==> config.mk <==
export PLATFORM = ihp-sg13g2
export DESIGN_NAME = seq_stage_controller
export DESIGN_NICKNAME = d
export VERILOG_FILES = /design/src/rtl/y86_pkg.sv /design/src/rtl/mem_wait_timer.sv /design/src/rtl/seq_stage_controller.sv
export SDC_FILE = /design/constraint.sdc
export NUM_CORES = 1
export LEC_CHECK = 0
export BUFFER_PORTS_ARGS = -buffer_cell sg13g2_buf_2
export CORE_ASPECT_RATIO = 0.6
export CORE_MARGIN = 20
export CORE_UTILIZATION = 60
export DETAILED_ROUTE_END_ITERATION = 7
export PLACE_DENSITY_LB_ADDON = 0.1
export RECOVER_POWER = 50
export SLEW_MARGIN = 20
export SYNTH_ARGS = -nofsm -noshare
export SYNTH_HDL_FRONTEND = slang
export SYNTH_SLANG_ARGS = --single-unit
==> constraint.sdc <==
create_clock -name clk -period 3.3 [get_ports clk]
set_input_delay 0.66 -clock clk [delete_from_list [all_inputs] [get_ports clk]]
set_output_delay 0.66 -clock clk [all_outputs]
set_load 0.01 [all_outputs]
==> src/rtl/y86_pkg.sv <==
// Shared Y86-64 definitions: status codes, instruction codes, sequencer
// stage states and the memory-operation classification helpers.
package y86_pkg;

   localparam logic [2:0] STAT_AOK = 3'd1;
   localparam logic [2:0] STAT_HLT = 3'd2;
   localparam logic [2:0] STAT_ADR = 3'd3;
   localparam logic [2:0] STAT_INS = 3'd4;

   localparam logic [3:0] I_HALT   = 4'h0;
   localparam logic [3:0] I_NOP    = 4'h1;
   localparam logic [3:0] I_RRMOVQ = 4'h2;
   localparam logic [3:0] I_IRMOVQ = 4'h3;
   localparam logic [3:0] I_RMMOVQ = 4'h4;
   localparam logic [3:0] I_MRMOVQ = 4'h5;
   localparam logic [3:0] I_OPQ    = 4'h6;
   localparam logic [3:0] I_JXX    = 4'h7;
   localparam logic [3:0] I_CALL   = 4'h8;
   localparam logic [3:0] I_RET    = 4'h9;
   localparam logic [3:0] I_PUSHQ  = 4'hA;
   localparam logic [3:0] I_POPQ   = 4'hB;

   typedef enum logic [2:0] {
      S_IDLE      = 3'd0,
      S_FETCH     = 3'd1,
      S_DECODE    = 3'd2,
      S_EXECUTE   = 3'd3,
      S_MEMORY    = 3'd4,
      S_WRITEBACK = 3'd5,
      S_PCUPD     = 3'd6,
      S_HALT      = 3'd7
   } stage_e;

   // Instructions that touch data memory (loads, stores, stack ops).
   function automatic logic is_mem_op(input logic [3:0] icode);
      return (icode == I_RMMOVQ) || (icode == I_MRMOVQ) || (icode == I_CALL) ||
             (icode == I_RET)    || (icode == I_PUSHQ)  || (icode == I_POPQ);
   endfunction

   // Memory operations that write rather than read.
   function automatic logic is_mem_write(input logic [3:0] icode);
      return (icode == I_RMMOVQ) || (icode == I_CALL) || (icode == I_PUSHQ);
   endfunction

endpackage

==> src/rtl/mem_wait_timer.sv <==
// Counts MEMORY-state cycles spent waiting for mem_ready and flags the
// cycle in which the wait budget is exhausted.
module mem_wait_timer #(
   parameter int MEM_TIMEOUT = 15
) (
   input  logic clk,
   input  logic rst,
   input  logic clr_i,
   input  logic en_i,
   output logic tc_o
);

   // Terminal count fires on the wait cycle that would bring the count to MEM_TIMEOUT.
   localparam logic [7:0] TC = 8'(MEM_TIMEOUT - 1);

   logic [7:0] cnt_q;
   logic [7:0] cnt_d;

   // Next count: clear has priority over increment.
   always_comb begin
      cnt_d = cnt_q;
      if (clr_i)
         cnt_d = 8'd0;
      else if (en_i)
         cnt_d = cnt_q + 8'd1;
   end

   // Counter register.
   always_ff @(posedge clk) begin
      if (rst)
         cnt_q <= 8'd0;
      else
         cnt_q <= cnt_d;
   end

   assign tc_o = en_i && !clr_i && (cnt_q == TC);

endmodule

==> src/rtl/seq_stage_controller.sv <==
// Y86-64 SEQ stage sequencer: walks fetch..pc-update one stage per state,
// waits on the data-memory handshake, and owns the architectural status.
module seq_stage_controller
   import y86_pkg::*;
#(
   parameter int MEM_TIMEOUT = 15
) (
   input  logic        clk,
   input  logic        rst,
   input  logic        start,
   input  logic [3:0]  icode,
   input  logic        instr_valid,
   input  logic        imem_error,
   input  logic        mem_ready,
   input  logic        dmem_error,
   output logic        fetch_en,
   output logic        decode_en,
   output logic        execute_en,
   output logic        wb_en,
   output logic        pc_en,
   output logic        mem_req,
   output logic        mem_write,
   output logic [2:0]  stat,
   output logic        halted,
   output logic        busy,
   output logic [31:0] instr_count
);

   stage_e      state_q, state_d;
   logic [2:0]  stat_q, stat_d;
   logic [31:0] count_q, count_d;
   logic [3:0]  icode_q, icode_d;
   logic        fetch_q, decode_q, execute_q, wb_q, pc_q;
   logic        mreq_q, mwrite_q, halted_q, busy_q;
   logic        in_mem, tmr_tc;

   assign in_mem = (state_q == S_MEMORY);

   mem_wait_timer #(.MEM_TIMEOUT(MEM_TIMEOUT)) u_timer (
      .clk   (clk),
      .rst   (rst),
      .clr_i (!in_mem),
      .en_i  (in_mem && !mem_ready),
      .tc_o  (tmr_tc)
   );

   // Next-state, status and retire-count logic; icode is captured in DECODE
   // because fetch only guarantees it there.
   always_comb begin
      state_d = state_q;
      stat_d  = stat_q;
      count_d = count_q;
      icode_d = icode_q;
      case (state_q)
         S_IDLE:      if (start) state_d = S_FETCH;
         S_FETCH:     state_d = S_DECODE;
         S_DECODE: begin
            icode_d = icode;
            if (imem_error) begin
               stat_d  = STAT_ADR;
               state_d = S_HALT;
            end else if (!instr_valid) begin
               stat_d  = STAT_INS;
               state_d = S_HALT;
            end else if (icode == I_HALT) begin
               stat_d  = STAT_HLT;
               state_d = S_HALT;
            end else begin
               state_d = S_EXECUTE;
            end
         end
         S_EXECUTE:   state_d = is_mem_op(icode_q) ? S_MEMORY : S_WRITEBACK;
         S_MEMORY: begin
            // A ready response beats a timeout landing on the same cycle.
            if (mem_ready) begin
               if (dmem_error) begin
                  stat_d  = STAT_ADR;
                  state_d = S_HALT;
               end else begin
                  state_d = S_WRITEBACK;
               end
            end else if (tmr_tc) begin
               stat_d  = STAT_ADR;
               state_d = S_HALT;
            end
         end
         S_WRITEBACK: state_d = S_PCUPD;
         S_PCUPD: begin
            count_d = count_q + 32'd1;
            state_d = S_FETCH;
         end
         S_HALT:      state_d = S_HALT;
         default:     state_d = S_IDLE;
      endcase
   end

   // State, status and registered output decodes of the next state.
   always_ff @(posedge clk) begin
      if (rst) begin
         state_q   <= S_IDLE;
         stat_q    <= STAT_AOK;
         count_q   <= 32'd0;
         fetch_q   <= 1'b0;
         decode_q  <= 1'b0;
         execute_q <= 1'b0;
         wb_q      <= 1'b0;
         pc_q      <= 1'b0;
         mreq_q    <= 1'b0;
         mwrite_q  <= 1'b0;
         halted_q  <= 1'b0;
         busy_q    <= 1'b0;
      end else begin
         state_q   <= state_d;
         stat_q    <= stat_d;
         count_q   <= count_d;
         fetch_q   <= (state_d == S_FETCH);
         decode_q  <= (state_d == S_DECODE);
         execute_q <= (state_d == S_EXECUTE);
         wb_q      <= (state_d == S_WRITEBACK);
         pc_q      <= (state_d == S_PCUPD);
         mreq_q    <= (state_d == S_MEMORY);
         mwrite_q  <= (state_d == S_MEMORY) && is_mem_write(icode_d);
         halted_q  <= (state_d == S_HALT);
         busy_q    <= (state_d != S_IDLE) && (state_d != S_HALT);
      end
   end

   // Captured instruction code is datapath state and needs no reset.
   always_ff @(posedge clk) begin
      icode_q <= icode_d;
   end

   assign fetch_en    = fetch_q;
   assign decode_en   = decode_q;
   assign execute_en  = execute_q;
   assign wb_en       = wb_q;
   assign pc_en       = pc_q;
   assign mem_req     = mreq_q;
   assign mem_write   = mwrite_q;
   assign stat        = stat_q;
   assign halted      = halted_q;
   assign busy        = busy_q;
   assign instr_count = count_q;

endmodule

==> ihp-sg13g2_excerpts/config.mk <==
# Some lines of ihp-sg13g2/config.mk
# The design's config.mk overrides what is set with ?=.
export DONT_USE_CELLS += \
sg13g2_lgcp_1 \
sg13g2_sighold \
sg13g2_slgcp_1 \
sg13g2_dfrbp_2
export IO_PLACER_V ?= Metal2
export IO_PLACER_H ?= Metal3
export CORE_MARGIN ?= 17.5
export PLACE_DENSITY ?= 0.65
export MIN_ROUTING_LAYER    ?= Metal2
export MAX_ROUTING_LAYER    ?= Metal5
==> ihp-sg13g2_excerpts/tech.lef <==
# Some lines of ihp-sg13g2/lef/sg13g2_tech.lef
LAYER Metal1
  TYPE ROUTING ;
  DIRECTION HORIZONTAL ;
  PITCH 0.42 ;
  WIDTH 0.16 ;
END Metal1
LAYER Metal2
  TYPE ROUTING ;
  DIRECTION VERTICAL ;
  PITCH 0.48 ;
  WIDTH 0.20 ;
END Metal2
LAYER Metal3
  TYPE ROUTING ;
  DIRECTION HORIZONTAL ;
  PITCH 0.42 ;
  WIDTH 0.20 ;
END Metal3
LAYER Metal4
  TYPE ROUTING ;
  DIRECTION VERTICAL ;
  PITCH 0.48 ;
  WIDTH 0.20 ;
END Metal4
LAYER Metal5
  TYPE ROUTING ;
  DIRECTION HORIZONTAL ;
  PITCH 0.42 ;
  WIDTH 0.20 ;
END Metal5
# Some lines of ihp-sg13g2/lef/sg13g2_stdcell.lef
SITE CoreSite
  CLASS CORE ;
  SIZE 0.48 BY 3.78 ;
END CoreSite
==> ihp-sg13g2_excerpts/setRC.tcl <==
# Some lines of ihp-sg13g2/setRC.tcl
# Resistance in kohm and capacitance in pF, per um of wire. Final timing uses extracted values instead.
set_layer_rc -layer Metal2 -resistance 2.53519E-03 -capacitance 1.69121E-04
set_layer_rc -layer Metal3 -resistance 1.54329E-03 -capacitance 1.82832E-04
set_layer_rc -layer Metal4 -resistance 6.31424E-04 -capacitance 1.66454E-04
set_layer_rc -layer Metal5 -resistance 6.84051E-04 -capacitance 8.57431E-05
set_wire_rc -signal -resistance 2.07259E-03 -capacitance 1.73072E-04
set_wire_rc -clock -resistance 2.48603E-03 -capacitance 1.44812E-04
==> ihp-sg13g2_excerpts/cells.lib <==
/* Excerpt of the cell library that the flow read, with its values unchanged. Cells: for some kinds
   of gate, the type with the most total area after synthesis (run 1). It also covers part of the
   worst setup path after layout (run 1). Delay tables are given for some arcs of that path, cut to
   the rows and columns near its slews and loads. Other cells, attributes and tables are omitted. */
/* ihp-sg13g2/lib/sg13g2_stdcell_typ_1p20V_25C.lib */
library (sg13g2_stdcell_typ_1p20V_25C) {
  delay_model : table_lookup;
  capacitive_load_unit (1,pf);
  leakage_power_unit : "1pW";
  time_unit : "1ns";
  voltage_unit : "1V";
  nom_temperature : 25;
  nom_voltage : 1.2;
  operating_conditions (sg13g2_stdcell_typ_1p20V_25C) {
    process : 1;
    temperature : 25;
    voltage : 1.2;
  }
  lu_table_template (TIMING_DELAY_7x7ds1) {
    variable_1 : input_net_transition;
    variable_2 : total_output_net_capacitance;
  }
  cell (sg13g2_a21oi_1) {
    area : 9.072;
    cell_leakage_power : 114.477;
    pin (Y) {
      direction : "output";
      function : "!((A1*A2)+B1)";
    }
    pin (A1) {
      direction : "input";
      capacitance : 0.00301392;
    }
    pin (A2) {
      direction : "input";
      capacitance : 0.00304949;
    }
    pin (B1) {
      direction : "input";
      capacitance : 0.00287829;
    }
  }
  cell (sg13g2_dfrbpq_1) {
    area : 48.9888;
    cell_leakage_power : 510.516;
    pin (Q) {
      direction : "output";
      function : "IQ";
      timing () {
        related_pin : "CLK";
        timing_sense : non_unate;
        timing_type : rising_edge;
        cell_fall (TIMING_DELAY_7x7ds1) {
          index_1 ("0.0186, 0.0966, 0.174");
          index_2 ("0.0234, 0.039");
          values ( \
            "0.209118, 0.243731", \
            "0.246853, 0.281603", \
            "0.272107, 0.306819" \
          );
        }
      }
    }
    pin (CLK) {
      direction : "input";
      capacitance : 0.00276968;
    }
    pin (D) {
      direction : "input";
      capacitance : 0.00141962;
    }
    pin (RESET_B) {
      direction : "input";
      capacitance : 0.00508666;
    }
    ff (IQ,IQN) {
      clear : "RESET_B'";
      clocked_on : "CLK";
      next_state : "D";
    }
  }
  cell (sg13g2_nand2b_1) {
    area : 9.072;
    pin (Y) {
      direction : "output";
      function : "!(!A_N*B)";
      timing () {
        related_pin : "A_N";
        timing_sense : positive_unate;
        timing_type : combinational;
        cell_fall (TIMING_DELAY_7x7ds1) {
          index_1 ("0.0186, 0.0966, 0.174");
          index_2 ("0.001, 0.0234, 0.039, 0.0648");
          values ( \
            "0.0626503, 0.158686, 0.222765, 0.32854", \
            "0.0948581, 0.191487, 0.25572, 0.361616", \
            "0.11484, 0.211766, 0.276001, 0.381948" \
          );
        }
      }
    }
    pin (A_N) {
      direction : "input";
      capacitance : 0.00224218;
    }
    pin (B) {
      direction : "input";
      capacitance : 0.00302537;
    }
  }
  cell (sg13g2_nor2_1) {
    area : 7.2576;
    cell_leakage_power : 82.9235;
    pin (Y) {
      direction : "output";
      function : "!(A+B)";
    }
    pin (A) {
      direction : "input";
      capacitance : 0.00304068;
    }
    pin (B) {
      direction : "input";
      capacitance : 0.00291906;
    }
  }
  cell (sg13g2_nor3_1) {
    area : 9.072;
    pin (Y) {
      direction : "output";
      function : "!(A+B+C)";
      timing () {
        related_pin : "A";
        timing_sense : negative_unate;
        timing_type : combinational;
        cell_rise (TIMING_DELAY_7x7ds1) {
          index_1 ("0.174, 0.3294");
          index_2 ("0.001, 0.0234");
          values ( \
            "0.117871, 0.324683", \
            "0.138629, 0.36402" \
          );
        }
      }
    }
    pin (A) {
      direction : "input";
      capacitance : 0.00301098;
    }
    pin (B) {
      direction : "input";
      capacitance : 0.00302226;
    }
    pin (C) {
      direction : "input";
      capacitance : 0.00289876;
    }
  }
  cell (sg13g2_o21ai_1) {
    area : 9.072;
    cell_leakage_power : 126.64;
    pin (Y) {
      direction : "output";
      function : "!((A1+A2)*B1)";
    }
    pin (A1) {
      direction : "input";
      capacitance : 0.00337155;
    }
    pin (A2) {
      direction : "input";
      capacitance : 0.0033406;
    }
    pin (B1) {
      direction : "input";
      capacitance : 0.00320963;
    }
  }
  cell (sg13g2_or3_1) {
    area : 12.7008;
    pin (X) {
      direction : "output";
      function : "(A+B+C)";
      timing () {
        related_pin : "B";
        timing_sense : positive_unate;
        timing_type : combinational;
        cell_fall (TIMING_DELAY_7x7ds1) {
          index_1 ("0.0186, 0.0966, 0.174");
          index_2 ("0.001, 0.0234");
          values ( \
            "0.128107, 0.203094", \
            "0.156272, 0.231527", \
            "0.177169, 0.254006" \
          );
        }
      }
    }
    pin (A) {
      direction : "input";
      capacitance : 0.00259423;
    }
    pin (B) {
      direction : "input";
      capacitance : 0.00252763;
    }
    pin (C) {
      direction : "input";
      capacitance : 0.00240308;
    }
  }
  cell (sg13g2_xor2_1) {
    area : 14.5152;
    cell_leakage_power : 184.817;
    pin (X) {
      direction : "output";
      function : "(A^B)";
    }
    pin (A) {
      direction : "input";
      capacitance : 0.00574527;
    }
    pin (B) {
      direction : "input";
      capacitance : 0.00513561;
    }
  }
}
* Cells and area after synthesis (run 1), for the excerpt's cell types
** Instances and area
- dfrbpq_1 :: count 59, area 2890.3 um^2
- nor2_1 :: count 42, area 304.8 um^2
- xor2_1 :: count 17, area 246.8 um^2
- o21ai_1 :: count 19, area 172.4 um^2
- a21oi_1 :: count 18, area 163.3 um^2
- nor3_1 :: count 13, area 117.9 um^2
- or3_1 :: count 9, area 114.3 um^2
- nand2b_1 :: count 9, area 81.6 um^2
- types not in the excerpt (24) :: count 122, area 1226.5 um^2
- all cells :: count 308, area 5318.0 um^2

* Cell delays on the worst setup path of the routed design (run 1)
Loads are pin plus wire capacitance. Wire resistance can move a delay away from a plain table lookup.
** Launch
- Path type :: flip-flop to flip-flop
- Clock arrival at the launching flip-flop :: 0.3186 ns
** Arc by arc
- dfrbpq_1 :: arc CLK to Q, transitions rise to fall, wire delay to the input 0.0000 ns, slew at the input 0.0296 ns, output load 0.0377 pF, cell delay 0.2457 ns, output arrival 0.5643 ns
- nand2b_1 :: arc A_N to Y, transitions fall to fall, wire delay to the input 0.0001 ns, slew at the input 0.1206 ns, output load 0.0292 pF, cell delay 0.2212 ns, output arrival 0.7856 ns
- nor3_1 :: arc A to Y, transitions fall to rise, wire delay to the input 0.0005 ns, slew at the input 0.1807 ns, output load 0.0219 pF, cell delay 0.3121 ns, output arrival 1.0982 ns
- nand3_1 :: arc A to Y, transitions rise to fall, wire delay to the input 0.0003 ns, slew at the input 0.3039 ns, output load 0.0082 pF, cell delay 0.1674 ns, output arrival 1.2658 ns
- buf_1 :: arc A to X, transitions fall to fall, wire delay to the input 0.0000 ns, slew at the input 0.1308 ns, output load 0.0336 pF, cell delay 0.1740 ns, output arrival 1.4399 ns
- buf_1 :: arc A to X, transitions fall to fall, wire delay to the input 0.0005 ns, slew at the input 0.1100 ns, output load 0.0324 pF, cell delay 0.1656 ns, output arrival 1.6060 ns
- buf_1 :: arc A to X, transitions fall to fall, wire delay to the input 0.0006 ns, slew at the input 0.1063 ns, output load 0.0361 pF, cell delay 0.1730 ns, output arrival 1.7796 ns
- or3_1 :: arc B to X, transitions fall to fall, wire delay to the input 0.0002 ns, slew at the input 0.1174 ns, output load 0.0055 pF, cell delay 0.1772 ns, output arrival 1.9570 ns
- a21oi_1 :: arc A2 to Y, transitions fall to rise, wire delay to the input 0.0000 ns, slew at the input 0.0414 ns, output load 0.0030 pF, cell delay 0.0751 ns, output arrival 2.0321 ns
** At the end point
- Data arrival time :: 2.0321 ns
- Data required time :: 3.4929 ns
- Path slack :: 1.4608 ns

==> qor.json, run 1 <==
{
  "route": {
    "postRouteAntennaNets": 0,
    "dr_vias": 2507,
    "routedWlPerCell_um": 22.6,
    "drt_drc_violations_left": 0,
    "wl_mm": 10.0,
    "dr.first_iter.drc_count": 137,
    "vias_per_cell": 5.65,
    "drt_pre_antenna_iters": 4
  },
  "die": {
    "floorplan.die.height_um": 113,
    "die_w_um": 162,
    "core-area_um2": 8230,
    "rows": 18,
    "initial_utilization_pct": 64.6,
    "boundary_pins": 55,
    "die_area_um2": 18200,
    "tapCellCount": 0
  },
  "placed_design": {
    "gp_congestion": 0.495,
    "post_dp_cell_area_um2": 6230,
    "placement.setup.worst_slack_ps": 1480,
    "hpwlAfterDp_mm": 7.70,
    "buffer_ports.inserted": 54
  },
  "timing": {
    "tightestPinTransition_ps": 412,
    "fin_crit_period_ps": 1840,
    "final-max-slew-violation-count": 0,
    "pins_over_their_fanout_limit": 1,
    "total_of_endpoints_with_negative_setup_slack_in_the_final_report": 0,
    "setup-tns-final_ps": 0,
    "fmax_mhz": 544,
    "timing_hold_violations_final": 0,
    "grt_setup_unrepaired": "no",
    "post-route-period-util_pct": 55.7,
    "timing.final.ws_setup_ps": 1460,
    "final.setup_skew_ps": 3.71,
    "timing.max_slew.rel_slack_pct": 83.6
  },
  "worst_setup_path": {
    "path_common_cell": "sg13g2_buf_1",
    "critPathLaunchType": "register",
    "nature_of_the_critical_path_endpoint": "register",
    "slowest_stage": "sg13g2_nor3_1",
    "path_max_fanout": 8,
    "timing.critical_path.arrival_ps": 2030,
    "cp_cell_sequence": "nand2b_1, nor3_1, nand3_1, buf_1, buf_1, buf_1, or3_1, a21oi_1",
    "crit_type": "register to register",
    "timing.critical_path.buf_inv": 3,
    "cp_slowest_stage_delay_ps": 310,
    "critical-path-top-delay-family": "simple AND/OR/NAND/NOR gates",
    "required_ps": 3490
  },
  "clock_network": {
    "ctsLongestPathBuffers": 2,
    "numCtsBuffers": 17,
    "insertion_delay_ps": 320,
    "cts_root_buffer": "sg13g2_buf_4",
    "tritoncts_clock_tree": "done",
    "cts.htree.levels": 4,
    "cts_hold_repair.buffers": 0,
    "path_clk_slew_ps": 30,
    "cts_post_setup_buffers_inserted": 0,
    "cts_sinks": 59,
    "cts_resized": 0
  },
  "power_and_ir_drop": {
    "switching_power_w": 0.000406,
    "power_switching_share_pct": 20.8,
    "clkPwrFrac_pct": 29.1,
    "total_leakage_power_nw": 140,
    "comb_power_share_pct": 14.2,
    "seqPwrFrac_pct": 56.6,
    "internal_power_w": 0.00154,
    "fin_total_pwr_w": 0.00195,
    "power_density_of_the_placed_cells_nw_per_um2": 297,
    "worst_ir_drop_vdd_uv": 2770
  },
  "global_routing": {
    "gr-usage-all-layers_pct": 7.74,
    "first_global_vias": 2616,
    "grt_antenna_before_repair": 0,
    "maximum_number_of_pins_on_one_net_before_global_route_repair": 17,
    "overflow": 0,
    "grt_pass1_wl_mm": 16.0
  },
  "synthesis": {
    "yosys_register_bits": 59,
    "netlist_area_um2": 5320,
    "yosys_top_cell_by_area": "sg13g2_dfrbpq_1",
    "synthTopCellsByArea": "sg13g2_dfrbpq_1 (54%), sg13g2_nor2_1 (5.7%), sg13g2_xor2_1 (4.6%)",
    "synth_top_cell_area_share_pct": 54.4,
    "ys_seq_area_share_pct": 54.4,
    "synth_cell_type_count": 32,
    "synth.most_common_cell": "sg13g2_dfrbpq_1",
    "ys_dominant_reg_cell": "sg13g2_dfrbpq_1",
    "syn_inst": 308,
    "avgSynthCellArea_um2": 17.3,
    "ys_top_cells_by_count": "sg13g2_dfrbpq_1 (59), sg13g2_nor2_1 (42), sg13g2_nand2_1 (20), sg13g2_o21ai_1 (19), sg13g2_a21oi_1 (18)",
    "ys_warn_count": 1
  },
  "cells_and_area": {
    "final_layout_size_suffix_gt1_share_pct": 8.56,
    "design_area_um2": 6580,
    "filler_cell_count": 344,
    "antenna_cells": 0,
    "final_core_util_pct": 79.9,
    "fin_nets": 452,
    "syn2layout_area_growth_pct": 23.7
  },
  "worst_hold_path": {
    "worstHoldPathType": "register to register"
  },
  "run_status": {
    "run_status": "complete, but fails checks",
    "violations": "max-fanout violations"
  },
  "run": {
    "max-cap-violations": 0
  }
}
-- path summary, 6_finish.rpt --
path	startpoint	endpoint	slack [ps]	cells after the start
setup / recovery	state_q[0]$_SDFF_PP0_	instr_count[29]$_SDFFE_PP0P_	1460	8
hold / removal	stat[1]$_SDFFE_PP0P_	stat[1]$_SDFFE_PP0P_	310	2
setup reg to reg	state_q[0]$_SDFF_PP0_	instr_count[29]$_SDFFE_PP0P_	1460	8
hold reg to reg	stat[1]$_SDFFE_PP0P_	stat[1]$_SDFFE_PP0P_	310	2
-- layer usage --
metal   routed length, um  up-vias  track usage [%]
Metal3               4570       63             12.5
Metal4                261        0                0
Metal1                  -     1323                -
Metal2               5220     1121             19.4
Metal5                  0        -                0
-- cells in the final DEF, fill, tap and decap left out, types with 7 or more instances in the layout --
cell and count:
sg13g2_dfrbpq_1 59, sg13g2_buf_1 50, sg13g2_buf_2 18, sg13g2_tiehi 59, sg13g2_nand4_1 11, sg13g2_nand2_1 20, sg13g2_nor2_1 42, sg13g2_or3_1 9
sg13g2_buf_8 16, sg13g2_inv_1 18, sg13g2_nor3_1 13, sg13g2_nor2b_1 9, sg13g2_nand2b_1 9, sg13g2_nor4_1 7, sg13g2_xor2_1 17, sg13g2_a21oi_1 18
sg13g2_o21ai_1 19, sg13g2_nand3_1 12, sg13g2_xnor2_1 8
-- logic make-up (layout without fill, tap and decap cells) --
kind of cell | count (synthesis) | count (layout) | share of synthesized area (%)
AND/OR/NAND/NOR | 149 | 149 | 25.6
other | 1 | 59 | 0.136
XOR/XNOR | 25 | 25 | 6.82
buffers and inverters | 25 | 103 | 3.31
multiplexers | 5 | 5 | 1.71
flip-flops | 59 | 59 | 54.4
AO/OA/AOI/OAI | 44 | 44 | 8.09
-- worst min-delay path, cell delays in order, from the launching register on --
cell and delay (ps):
sg13g2_dfrbpq_1 180, sg13g2_inv_1 30, sg13g2_a221oi_1 60
-- stage by stage --
| step | hold WS [ps] | cells |
|---|---|---|
| 6_report | 305 | 444 |
| 5_1_grt | 334 | 444 |
| 4_1_cts | 310 | 444 |
| 3_5_place_dp | 300 | 422 |
| 3_3_place_gp | 302 | 422 |
| 2_1_floorplan | 287 | 366 |
-- flip-flops by register name, summed over array words and instances, names as in the netlist --
name           cells
fetch_en           1
u_timer.cnt_q      8
pc_en              1
stat               3
mem_req            1
execute_en         1
icode_q            4
halted             1
busy               1
mem_write          1
wb_en              1
instr_count       32
state_q            3
decode_en          1
-- final cells by class --
class | instances | area (um^2) | share of cell area (%)
timing repair buffer | 68 | 526 | 8.00
inverter | 13 | 70.8 | 1.08
clock inverter | 5 | 27.2 | 0.414
clock buffer | 17 | 392 | 5.96
sequential | 59 | 2890 | 43.9
tie | 59 | 428 | 6.51
multi-input combinational | 223 | 2240 | 34.1
-- power groups by stage --
stage | clock network [W] | logic, W | registers [W]
2_1_floorplan | 0 | 0.000197 | 0.00111
3_3_place_gp | 0 | 0.000268 | 0.00111
3_5_place_dp | 0 | 0.000272 | 0.00111
4_1_cts | 0.000579 | 0.000277 | 0.00110
5_1_grt | 0.000608 | 0.000308 | 0.00111
6_report | 0.000568 | 0.000277 | 0.00111
Power figures use the tool's default switching activity.
==> run 2: changes to the inputs <==
--- a/config.mk
+++ b/config.mk
@@ -5,10 +5,11 @@
 export SDC_FILE = /design/constraint.sdc
 export NUM_CORES = 1
 export LEC_CHECK = 0
+export ABC_AREA = 1
 export BUFFER_PORTS_ARGS = -buffer_cell sg13g2_buf_2
 export CORE_ASPECT_RATIO = 0.6
 export CORE_MARGIN = 20
-export CORE_UTILIZATION = 60
+export CORE_UTILIZATION = 56
 export DETAILED_ROUTE_END_ITERATION = 7
 export PLACE_DENSITY_LB_ADDON = 0.1
 export RECOVER_POWER = 50
==> constraint.sdc (replaced) <==
create_clock -name clk -period 1.7 [get_ports clk]
set_input_delay 0.34 -clock clk [delete_from_list [all_inputs] [get_ports clk]]
set_output_delay 0.34 -clock clk [all_outputs]
set_load 0.01 [all_outputs]
==> run 2 against run 1 <==
  * The run still ends with max-fanout violations unresolved
  * Clock power increased by 95%
  * Combinational power increased by 78%
  * Non-clock buffer count decreased by 8
  * Sequential share of layout area increased by 1.4 points
  * Routed wire length decreased by 4.8%
  * Setup slack got worse by 1300 ps
  * Fmax increased by 17%
  * Cell area decreased by 3.0%
  * Sequential power increased by 95%
  * Hold slack got worse by 130 ps
  * Synthesized cell count increased by 6.8%
==> qor.json, run 2 <==
{
  "global_routing": {
    "overflow": {"value": 0, "change": "unchanged"},
    "gr-usage-all-layers": {"value": 7.39, "unit": "%", "change": "-0.35 points"},
    "grt_antenna_before_repair": {"value": 0, "change": "unchanged"},
    "first_global_vias": {"value": 2506, "change": "-4.2%"},
    "maximum_number_of_pins_on_one_net_before_global_route_repair": {"value": 17, "change": "unchanged"},
    "grt_pass1_wl": {"value": 15.1, "unit": "mm", "change": "-5.5%"}
  },
  "cells_and_area": {
    "final_layout_size_suffix_gt1_share": {"value": 10.6, "unit": "%", "change": "+2.0 points"},
    "filler_cell_count": {"value": 406, "change": "+18%"},
    "most-common-layout-cells": "sg13g2_dfrbpq_1 (59), sg13g2_tiehi (59), sg13g2_nor2_1 (56)",
    "fin_nets": {"value": 472, "change": "+4.4%"},
    "largest_reg_flops": {"value": 32, "change": "unchanged"},
    "antenna_cells": {"value": 0, "change": "unchanged"},
    "finalNonFillerCells": {"value": 464, "change": "+4.5%"},
    "syn2layout_area_growth_pct": 23.6
  },
  "synthesis": {
    "ys_top_cells_by_count": "sg13g2_dfrbpq_1 (59), sg13g2_nor2_1 (55), sg13g2_inv_1 (44), sg13g2_nand2_1 (42), sg13g2_nor3_1 (34)",
    "ys_seq_area_share": {"value": 56.0, "unit": "%", "change": "+1.6 points"},
    "synth_cell_type_count": {"value": 30, "change": "-6.3%"},
    "ys_dominant_reg_cell": "sg13g2_dfrbpq_1",
    "synth_top_cell_area_share": {"value": 56.0, "unit": "%", "change": "+1.6 points"},
    "yosys_top_cell_by_area": "sg13g2_dfrbpq_1",
    "syn_inst": {"value": 329, "change": "+6.8%"},
    "avgSynthCellArea": {"value": 15.7, "unit": "um^2", "change": "-9.1%"},
    "synthTopCellsByArea": "sg13g2_dfrbpq_1 (56%), sg13g2_nor2_1 (7.7%), sg13g2_nor3_1 (6.0%)",
    "netlist_area": {"value": 5160, "unit": "um^2", "change": "-2.9%"},
    "yosys_register_bits": {"value": 59, "change": "unchanged"},
    "synth.most_common_cell": "sg13g2_dfrbpq_1",
    "ys_warn_count": {"value": 1, "change": "unchanged"}
  },
  "worst_setup_path": {
    "critPathLaunchType": "register",
    "required": {"value": 1900, "unit": "ps", "change": "-1590 ps"},
    "timing.critical_path.arrival": {"value": 1770, "unit": "ps", "change": "-260 ps"},
    "crit_type": "register to register",
    "r2r_slack": {"value": 130, "unit": "ps", "change": "-1330 ps"},
    "critical-path-top-delay-family": "simple AND/OR/NAND/NOR gates",
    "cp_cell_sequence": "nand3_1, nand2b_1, nor3_1, nand2_1, nor2b_2, nand2_2, nor2_1, a21oi_1, nor2_1",
    "cp_slowest_stage_delay": {"value": 240, "unit": "ps", "change": "-70 ps"},
    "slowest_stage": "sg13g2_nor3_1",
    "timing.critical_path.buf_inv": {"value": 0, "change": "-3"},
    "path_max_fanout": {"value": 5, "change": "-3"},
    "path_common_cell": "sg13g2_nor2_1",
    "nature_of_the_critical_path_endpoint": "register"
  },
  "power_and_ir_drop": {
    "worst_ir_drop_vdd": {"value": 11800, "unit": "uV", "change": "+330%"},
    "power_density_of_the_placed_cells": {"value": 591, "unit": "nW/um^2", "change": "+99%"},
    "total_leakage_power": {"value": 153, "unit": "nW", "change": "+9.4%"}
  },
  "route": {
    "postRouteAntennaNets": {"value": 0, "change": "unchanged"},
    "dr_vias": {"value": 2419, "change": "-3.5%"},
    "wl": {"value": 9.56, "unit": "mm", "change": "-4.8%"},
    "wl_metal3": {"value": 4.52, "unit": "mm", "change": "-1.1%"},
    "drt-metal2-wl": {"value": 4.81, "unit": "mm", "change": "-7.9%"},
    "routed.top_layer": "Metal4",
    "vias_per_cell": {"value": 5.21, "change": "-7.7%"},
    "drt_drc_violations_left": {"value": 0, "change": "unchanged"},
    "dr.first_iter.drc_count": {"value": 102, "change": "-26%"},
    "routedWlPerCell": {"value": 20.6, "unit": "um", "change": "-8.9%"},
    "route.metal4.wl": {"value": 237, "unit": "um", "change": "-9.2%"},
    "drt_pre_antenna_iters": {"value": 4, "change": "unchanged"}
  },
  "die": {
    "tapCellCount": {"value": 0, "change": "unchanged"},
    "boundary_pins": {"value": 55, "change": "unchanged"},
    "core-area": {"value": 8390, "unit": "um^2", "change": "+2.0%"},
    "die_w": {"value": 164, "unit": "um", "change": "+1.5%"},
    "die_area": {"value": 18800, "unit": "um^2", "change": "+2.8%"},
    "floorplan.die.height": {"value": 114, "unit": "um", "change": "+1.3%"},
    "rows": {"value": 18, "change": "unchanged"},
    "initial_utilization": {"value": 61.5, "unit": "%", "change": "-3.1 points"}
  },
  "placed_design": {
    "buffer_ports.inserted": {"value": 54, "change": "unchanged"},
    "hpwlAfterDp": {"value": 7.56, "unit": "mm", "change": "-1.8%"},
    "gp_congestion": {"value": 0.509, "change": "+2.8%"},
    "dp_cells": {"value": 442, "change": "+4.7%"}
  },
  "timing": {
    "fin_crit_period": {"value": 1570, "unit": "ps", "change": "-266 ps"},
    "timing_hold_violations_final": {"value": 0, "change": "unchanged"},
    "pins_over_their_fanout_limit": {"value": 1, "change": "unchanged"},
    "total_of_endpoints_with_negative_setup_slack_in_the_final_report": {"value": 0, "change": "unchanged"},
    "fmax": {"value": 636, "unit": "MHz", "change": "+17%"},
    "tightestPinTransition": {"value": 314, "unit": "ps", "change": "-98.1 ps"},
    "timing.max_slew.rel_slack": {"value": 87.5, "unit": "%", "change": "+3.9 points"},
    "final.setup_skew": {"value": 4.18, "unit": "ps", "change": "+0.469 ps"},
    "setup-tns-final": {"value": 0, "unit": "ps", "change": "unchanged"},
    "grt_setup_unrepaired": "no",
    "post-route-period-util": {"value": 92.5, "unit": "%", "change": "+37 points"},
    "final-max-slew-violation-count": {"value": 0, "change": "unchanged"}
  },
  "run": {
    "max-cap-violations": {"value": 0, "change": "unchanged"}
  },
  "clock_network": {
    "insertion_delay": {"value": 330, "unit": "ps", "change": "about the same"},
    "cts_post_setup_buffers_inserted": {"value": 0, "change": "unchanged"},
    "cts_root_buffer": "sg13g2_buf_4",
    "numCtsBuffers": {"value": 17, "change": "unchanged"},
    "cts_resized": {"value": 0, "change": "unchanged"},
    "cts_sinks": {"value": 59, "change": "unchanged"},
    "cts_hold_repair.buffers": {"value": 0, "change": "unchanged"},
    "tritoncts_clock_tree": "done",
    "ctsLongestPathBuffers": {"value": 2, "change": "unchanged"},
    "path_clk_slew": {"value": 30, "unit": "ps", "change": "about the same"},
    "cts.htree.levels": {"value": 4, "change": "unchanged"}
  },
  "worst_hold_path": {
    "worstHoldPathType": "input port to register"
  },
  "run_status": {
    "run_status": "complete, but fails checks",
    "violations": "max-fanout violations"
  }
}
==> run 2: kinds of logic (layout without fill, tap and decap cells) <==
logic type | Yosys count | count (layout) | share of synthesized area (%)
compound gates | 28 | 28 | 5.03
xor+xnor | 1 | 1 | 0.281
buf+inv | 52 | 129 | 6.78
flops | 59 | 59 | 56.0
mux | 1 | 1 | 0.351
other cells | 1 | 59 | 0.141
simple gates | 187 | 187 | 31.4
==> run 2: area by class of cell <==
class                      count  area [um^2]  share of cell area (%)
clock inverter                 5         27.2                   0.427
tie                           59          428                    6.71
sequential                    59         2890                    45.3
inverter                      47          276                    4.32
timing repair buffer          60          455                    7.14
clock buffer                  17          392                    6.14
multi-input combinational    217         1910                    29.9
==> run 2: through the flow <==
step	worst slack, ps	power [W]	cell area (um^2)	util, %	hold WS (ps)
after detailed placement	207	0.00269	6040	72.0	288
final	127	0.00377	6380	76.0	175
after floorplan	458	0.00254	5580	-	285
after CTS	140	0.00381	6460	77.0	167
after global placement	290	0.00267	6040	72.0	283
after global routing	2.88	0.00393	6380	76.0	170
==> run 2: final timing paths <==
check,endpoint,start,cells after the start
worst min-delay path,state_q[2]$_SDFF_PP0_,rst,2
worst min register to register,stat[2]$_SDFFE_PP0P_,stat[2]$_SDFFE_PP0P_,2
worst max register to register,instr_count[31]$_SDFFE_PP0P_,instr_count[14]$_SDFFE_PP0P_,9
worst max-delay path,instr_count[31]$_SDFFE_PP0P_,instr_count[14]$_SDFFE_PP0P_,9
==> run 2: worst register-to-register path: cells and delay by family, from the launching register on <==
| kind | cells | stage delay (ps) |
|---|---|---|
| flip-flops | 1 | 230 |
| AO/OA/AOI/OAI | 1 | 130 |
| AND/OR/NAND/NOR | 8 | 1100 |
==> run 2: power by group <==
group / internal [W] / switching (W)
Clock: 0.000716 / 0.000393
Sequential: 0.00210 / 0.0000660
Combinational: 0.000158 / 0.000337
==> run 2: layer usage <==
layer | track usage, % | up-vias
Metal1 | - | 1305
Metal4 | 0 | 0
Metal5 | 0 | -
Metal3 | 12.6 | 51
Metal2 | 17.6 | 1063
==> run 3: changes to the inputs <==
--- a/config.mk
+++ b/config.mk
@@ -6,13 +6,14 @@
 export NUM_CORES = 1
 export LEC_CHECK = 0
 export ABC_AREA = 1
+export ABC_CLOCK_PERIOD_IN_PS = 1700
 export BUFFER_PORTS_ARGS = -buffer_cell sg13g2_buf_2
 export CORE_ASPECT_RATIO = 0.6
-export CORE_MARGIN = 20
 export CORE_UTILIZATION = 56
 export DETAILED_ROUTE_END_ITERATION = 7
 export PLACE_DENSITY_LB_ADDON = 0.1
 export RECOVER_POWER = 50
+export REMOVE_ABC_BUFFERS = 1
 export SLEW_MARGIN = 20
 export SYNTH_ARGS = -nofsm -noshare
 export SYNTH_HDL_FRONTEND = slang
==> run 3 against run 2 <==
  * The flow still finishes with violations (max-fanout violations)
  * Hold slack gained 53 ps
  * Critical path type unchanged
  * Clock-buffer cell count is the same
  * Combinational power shrank 3%
  * Setup slack gained 59 ps
  * Critical path depth is the same
  * Cell area is essentially flat
  * Largest cell class unchanged
  * Global-route usage grew 0.24 points
==> qor.json, run 3 (same netlist as run 2, synthesis figures left out) <==
{
  "placed_design": {
    "post_dp_cell_area": {"value": 6040, "unit": "um^2", "change": "unchanged"},
    "hpwlAfterDp": {"value": 7.26, "unit": "mm", "change": "-3.9%"},
    "gp_congestion": {"value": 0.490, "change": "-3.6%"},
    "buffer_ports.inserted": {"value": 54, "change": "unchanged"}
  },
  "global_routing": {
    "grt_antenna_before_repair": {"value": 0, "change": "unchanged"},
    "first_global_vias": {"value": 2546, "change": "+1.6%"},
    "maximum_number_of_pins_on_one_net_before_global_route_repair": {"value": 17, "change": "unchanged"},
    "overflow": {"value": 0, "change": "unchanged"},
    "gr-usage-all-layers": {"value": 7.64, "unit": "%", "change": "+0.24 points"},
    "grt_pass1_wl": {"value": 15.1, "unit": "mm", "change": "+0.24%"}
  },
  "die": {
    "die_area": {"value": 17400, "unit": "um^2", "change": "-7.3%"},
    "rows": {"value": 19, "change": "+1"},
    "die_w": {"value": 159, "unit": "um", "change": "-3.0%"},
    "core-area": {"value": 8860, "unit": "um^2", "change": "+5.6%"},
    "boundary_pins": {"value": 55, "change": "unchanged"},
    "tapCellCount": {"value": 0, "change": "unchanged"},
    "initial_utilization": {"value": 58.3, "unit": "%", "change": "-3.2 points"},
    "floorplan.die.height": {"value": 109, "unit": "um", "change": "-4.4%"}
  },
  "clock_network": {
    "tritoncts_clock_tree": "done",
    "cts.htree.levels": {"value": 4, "change": "unchanged"},
    "cts_post_setup_buffers_inserted": {"value": 0, "change": "unchanged"},
    "numCtsBuffers": {"value": 17, "change": "unchanged"},
    "cts_sinks": {"value": 59, "change": "unchanged"},
    "cts_hold_repair.buffers": {"value": 0, "change": "unchanged"},
    "ctsLongestPathBuffers": {"value": 2, "change": "unchanged"},
    "cts_root_buffer": "sg13g2_buf_4",
    "path_clk_slew": {"value": 30, "unit": "ps", "change": "about the same"},
    "insertion_delay": {"value": 330, "unit": "ps", "change": "about the same"},
    "cts_resized": {"value": 0, "change": "unchanged"}
  },
  "timing": {
    "final-max-slew-violation-count": {"value": 0, "change": "unchanged"},
    "total_of_endpoints_with_negative_setup_slack_in_the_final_report": {"value": 0, "change": "unchanged"},
    "post-route-period-util": {"value": 89.1, "unit": "%", "change": "-3.5 points"},
    "grt_setup_unrepaired": "no",
    "fin_crit_period": {"value": 1510, "unit": "ps", "change": "-58.7 ps"},
    "final.setup_skew": {"value": 3.47, "unit": "ps", "change": "-0.713 ps"},
    "timing_hold_violations_final": {"value": 0, "change": "unchanged"},
    "tightestPinTransition": {"value": 316, "unit": "ps", "change": "+2.16 ps"},
    "fin_worst_hold_slack": {"value": 228, "unit": "ps", "change": "+52.8 ps"},
    "fmax": {"value": 660, "unit": "MHz", "change": "+3.9%"},
    "setup-tns-final": {"value": 0, "unit": "ps", "change": "unchanged"},
    "pins_over_their_fanout_limit": {"value": 1, "change": "unchanged"},
    "timing.max_slew.rel_slack": {"value": 87.4, "unit": "%", "change": "about the same"}
  },
  "route": {
    "postRouteAntennaNets": {"value": 0, "change": "unchanged"},
    "routed.top_layer": "Metal4",
    "drt-metal2-wl": {"value": 4.52, "unit": "mm", "change": "-6.0%"},
    "dr_vias": {"value": 2382, "change": "-1.5%"},
    "drt_pre_antenna_iters": {"value": 4, "change": "unchanged"},
    "wl": {"value": 9.08, "unit": "mm", "change": "-5.0%"},
    "vias_per_cell": {"value": 5.13, "change": "-1.5%"},
    "route.metal4.wl": {"value": 139, "unit": "um", "change": "-41%"},
    "dr.first_iter.drc_count": {"value": 89, "change": "-13%"},
    "drt_drc_violations_left": {"value": 0, "change": "unchanged"},
    "wl_metal3": {"value": 4.42, "unit": "mm", "change": "-2.1%"},
    "routedWlPerCell": {"value": 19.6, "unit": "um", "change": "-5.0%"}
  },
  "cells_and_area": {
    "design_area": {"value": 6380, "unit": "um^2", "change": "about the same"},
    "largest_reg_flops": {"value": 32, "change": "unchanged"},
    "syn2layout_area_growth": {"value": 23.6, "unit": "%", "change": "about the same"},
    "most-common-layout-cells": "sg13g2_dfrbpq_1 (59), sg13g2_tiehi (59), sg13g2_nor2_1 (56)",
    "antenna_cells": {"value": 0, "change": "unchanged"},
    "final_layout_size_suffix_gt1_share": {"value": 10.6, "unit": "%", "change": "unchanged"},
    "fin_nets": {"value": 472, "change": "unchanged"}
  },
  "power_and_ir_drop": {
    "comb_power_share": {"value": 12.8, "unit": "%", "change": "-0.3 points"},
    "internal_power": {"value": 0.00297, "unit": "W", "change": "about the same"},
    "total_leakage_power": {"value": 176, "unit": "nW", "change": "+15%"},
    "power_density_of_the_placed_cells": {"value": 589, "unit": "nW/um^2", "change": "-0.34%"},
    "clkPwrFrac": {"value": 29.6, "unit": "%", "change": "+0.2 points"},
    "seqPwrFrac": {"value": 57.6, "unit": "%", "change": "about the same"},
    "switching_power": {"value": 0.000782, "unit": "W", "change": "-1.7%"},
    "worst_ir_drop_vdd": {"value": 7760, "unit": "uV", "change": "-34%"},
    "power_switching_share": {"value": 20.8, "unit": "%", "change": "-0.28 points"},
    "fin_total_pwr": {"value": 0.00376, "unit": "W", "change": "-0.37%"}
  },
  "run_status": {
    "run_status": "complete, but fails checks",
    "violations": "max-fanout violations"
  },
  "worst_setup_path": {
    "worst_setup_path_endpoint": "instr_count[18]$_SDFFE_PP0P_",
    "crit_type": "register to register",
    "required": {"value": 1910, "unit": "ps", "change": "about the same"},
    "nature_of_the_critical_path_endpoint": "register",
    "timing.critical_path.from": "state_q[0]$_SDFF_PP0_",
    "critPathLaunchType": "register",
    "reg2reg_depth": {"value": 9, "change": "unchanged"},
    "timing.critical_path.arrival": {"value": 1720, "unit": "ps", "change": "-50 ps"},
    "reg2reg_to": "instr_count[18]$_SDFFE_PP0P_",
    "timing.rr.start": "state_q[0]$_SDFF_PP0_",
    "r2r_slack": {"value": 190, "unit": "ps", "change": "+60 ps"},
    "path_max_fanout": {"value": 8, "change": "+3"}
  },
  "worst_hold_path": {
    "worstHoldPathType": "input port to register"
  },
  "run": {
    "max-cap-violations": {"value": 0, "change": "unchanged"}
  }
}
[run 3: changes by cell type in the layout (fill, tap and decap cells not counted)]
| cell | before | now |
|---|---|---|
| sg13g2_buf_2 | 11 | 12 |
| sg13g2_nor2b_2 | 4 | 3 |
| sg13g2_nor2b_1 | 4 | 5 |
| sg13g2_buf_1 | 49 | 48 |
[run 3: stage by stage]
stage	std cells	utilization, %	setup WS, ps
final	464	72.0	186
after global routing	464	72.0	18.9
after CTS	464	72.9	205
after detailed placement	442	68.2	216
after global placement	442	68.2	272
after floorplan	382	-	464
[run 3: how the worst min path moves through the flow]
stage                                        from  cells after the start                       endpoint
floorplan           u_timer.cnt_q[1]$_SDFFE_PP0P_                      2  u_timer.cnt_q[1]$_SDFFE_PP0P_
global placement             stat[2]$_SDFFE_PP0P_                      2           stat[2]$_SDFFE_PP0P_
detailed placement           stat[2]$_SDFFE_PP0P_                      2           stat[2]$_SDFFE_PP0P_
CTS                                           rst                      2   instr_count[12]$_SDFFE_PP0P_
global route                             icode[0]                      2             icode_q[0]$_DFF_P_
finish                                   icode[1]                      3             icode_q[1]$_DFF_P_
[run 3: area by class of cell]
class | instances | area [um^2]
tie | 59 | 428
sequential | 59 | 2890
multi-input combinational | 217 | 1910
inverter | 47 | 276
fill | 458 | 2480
timing repair buffer | 60 | 457
clock inverter | 5 | 27.2
clock buffer | 17 | 392
[run 3: power by group through the flow]
stage | sequential (W) | clock [W] | combinational (W)
after floorplan | 0.00219 | 0 | 0.000307
after global placement | 0.00218 | 0 | 0.000483
after detailed placement | 0.00219 | 0 | 0.000498
after CTS | 0.00217 | 0.00113 | 0.000499
after global routing | 0.00218 | 0.00120 | 0.000550
final | 0.00216 | 0.00111 | 0.000479
[run 3: metal layers]
layer   vias to the layer above  global-route usage (%)
Metal1                     1310                       -
Metal2                     1041                    17.8
Metal3                       31                    13.3
Metal4                        0                       0
Metal5                        -                       0
[run 3: critical path, cell delays in order, from the launching register on]
cell and delay, ps:
sg13g2_dfrbpq_1 260, sg13g2_nor3_2 190, sg13g2_nand3_1 170, sg13g2_nor3_2 160
sg13g2_nand3_1 220, sg13g2_nor3_2 170, sg13g2_inv_2 60, sg13g2_nor2_2 70
sg13g2_nor2_2 40, sg13g2_nor2_2 50
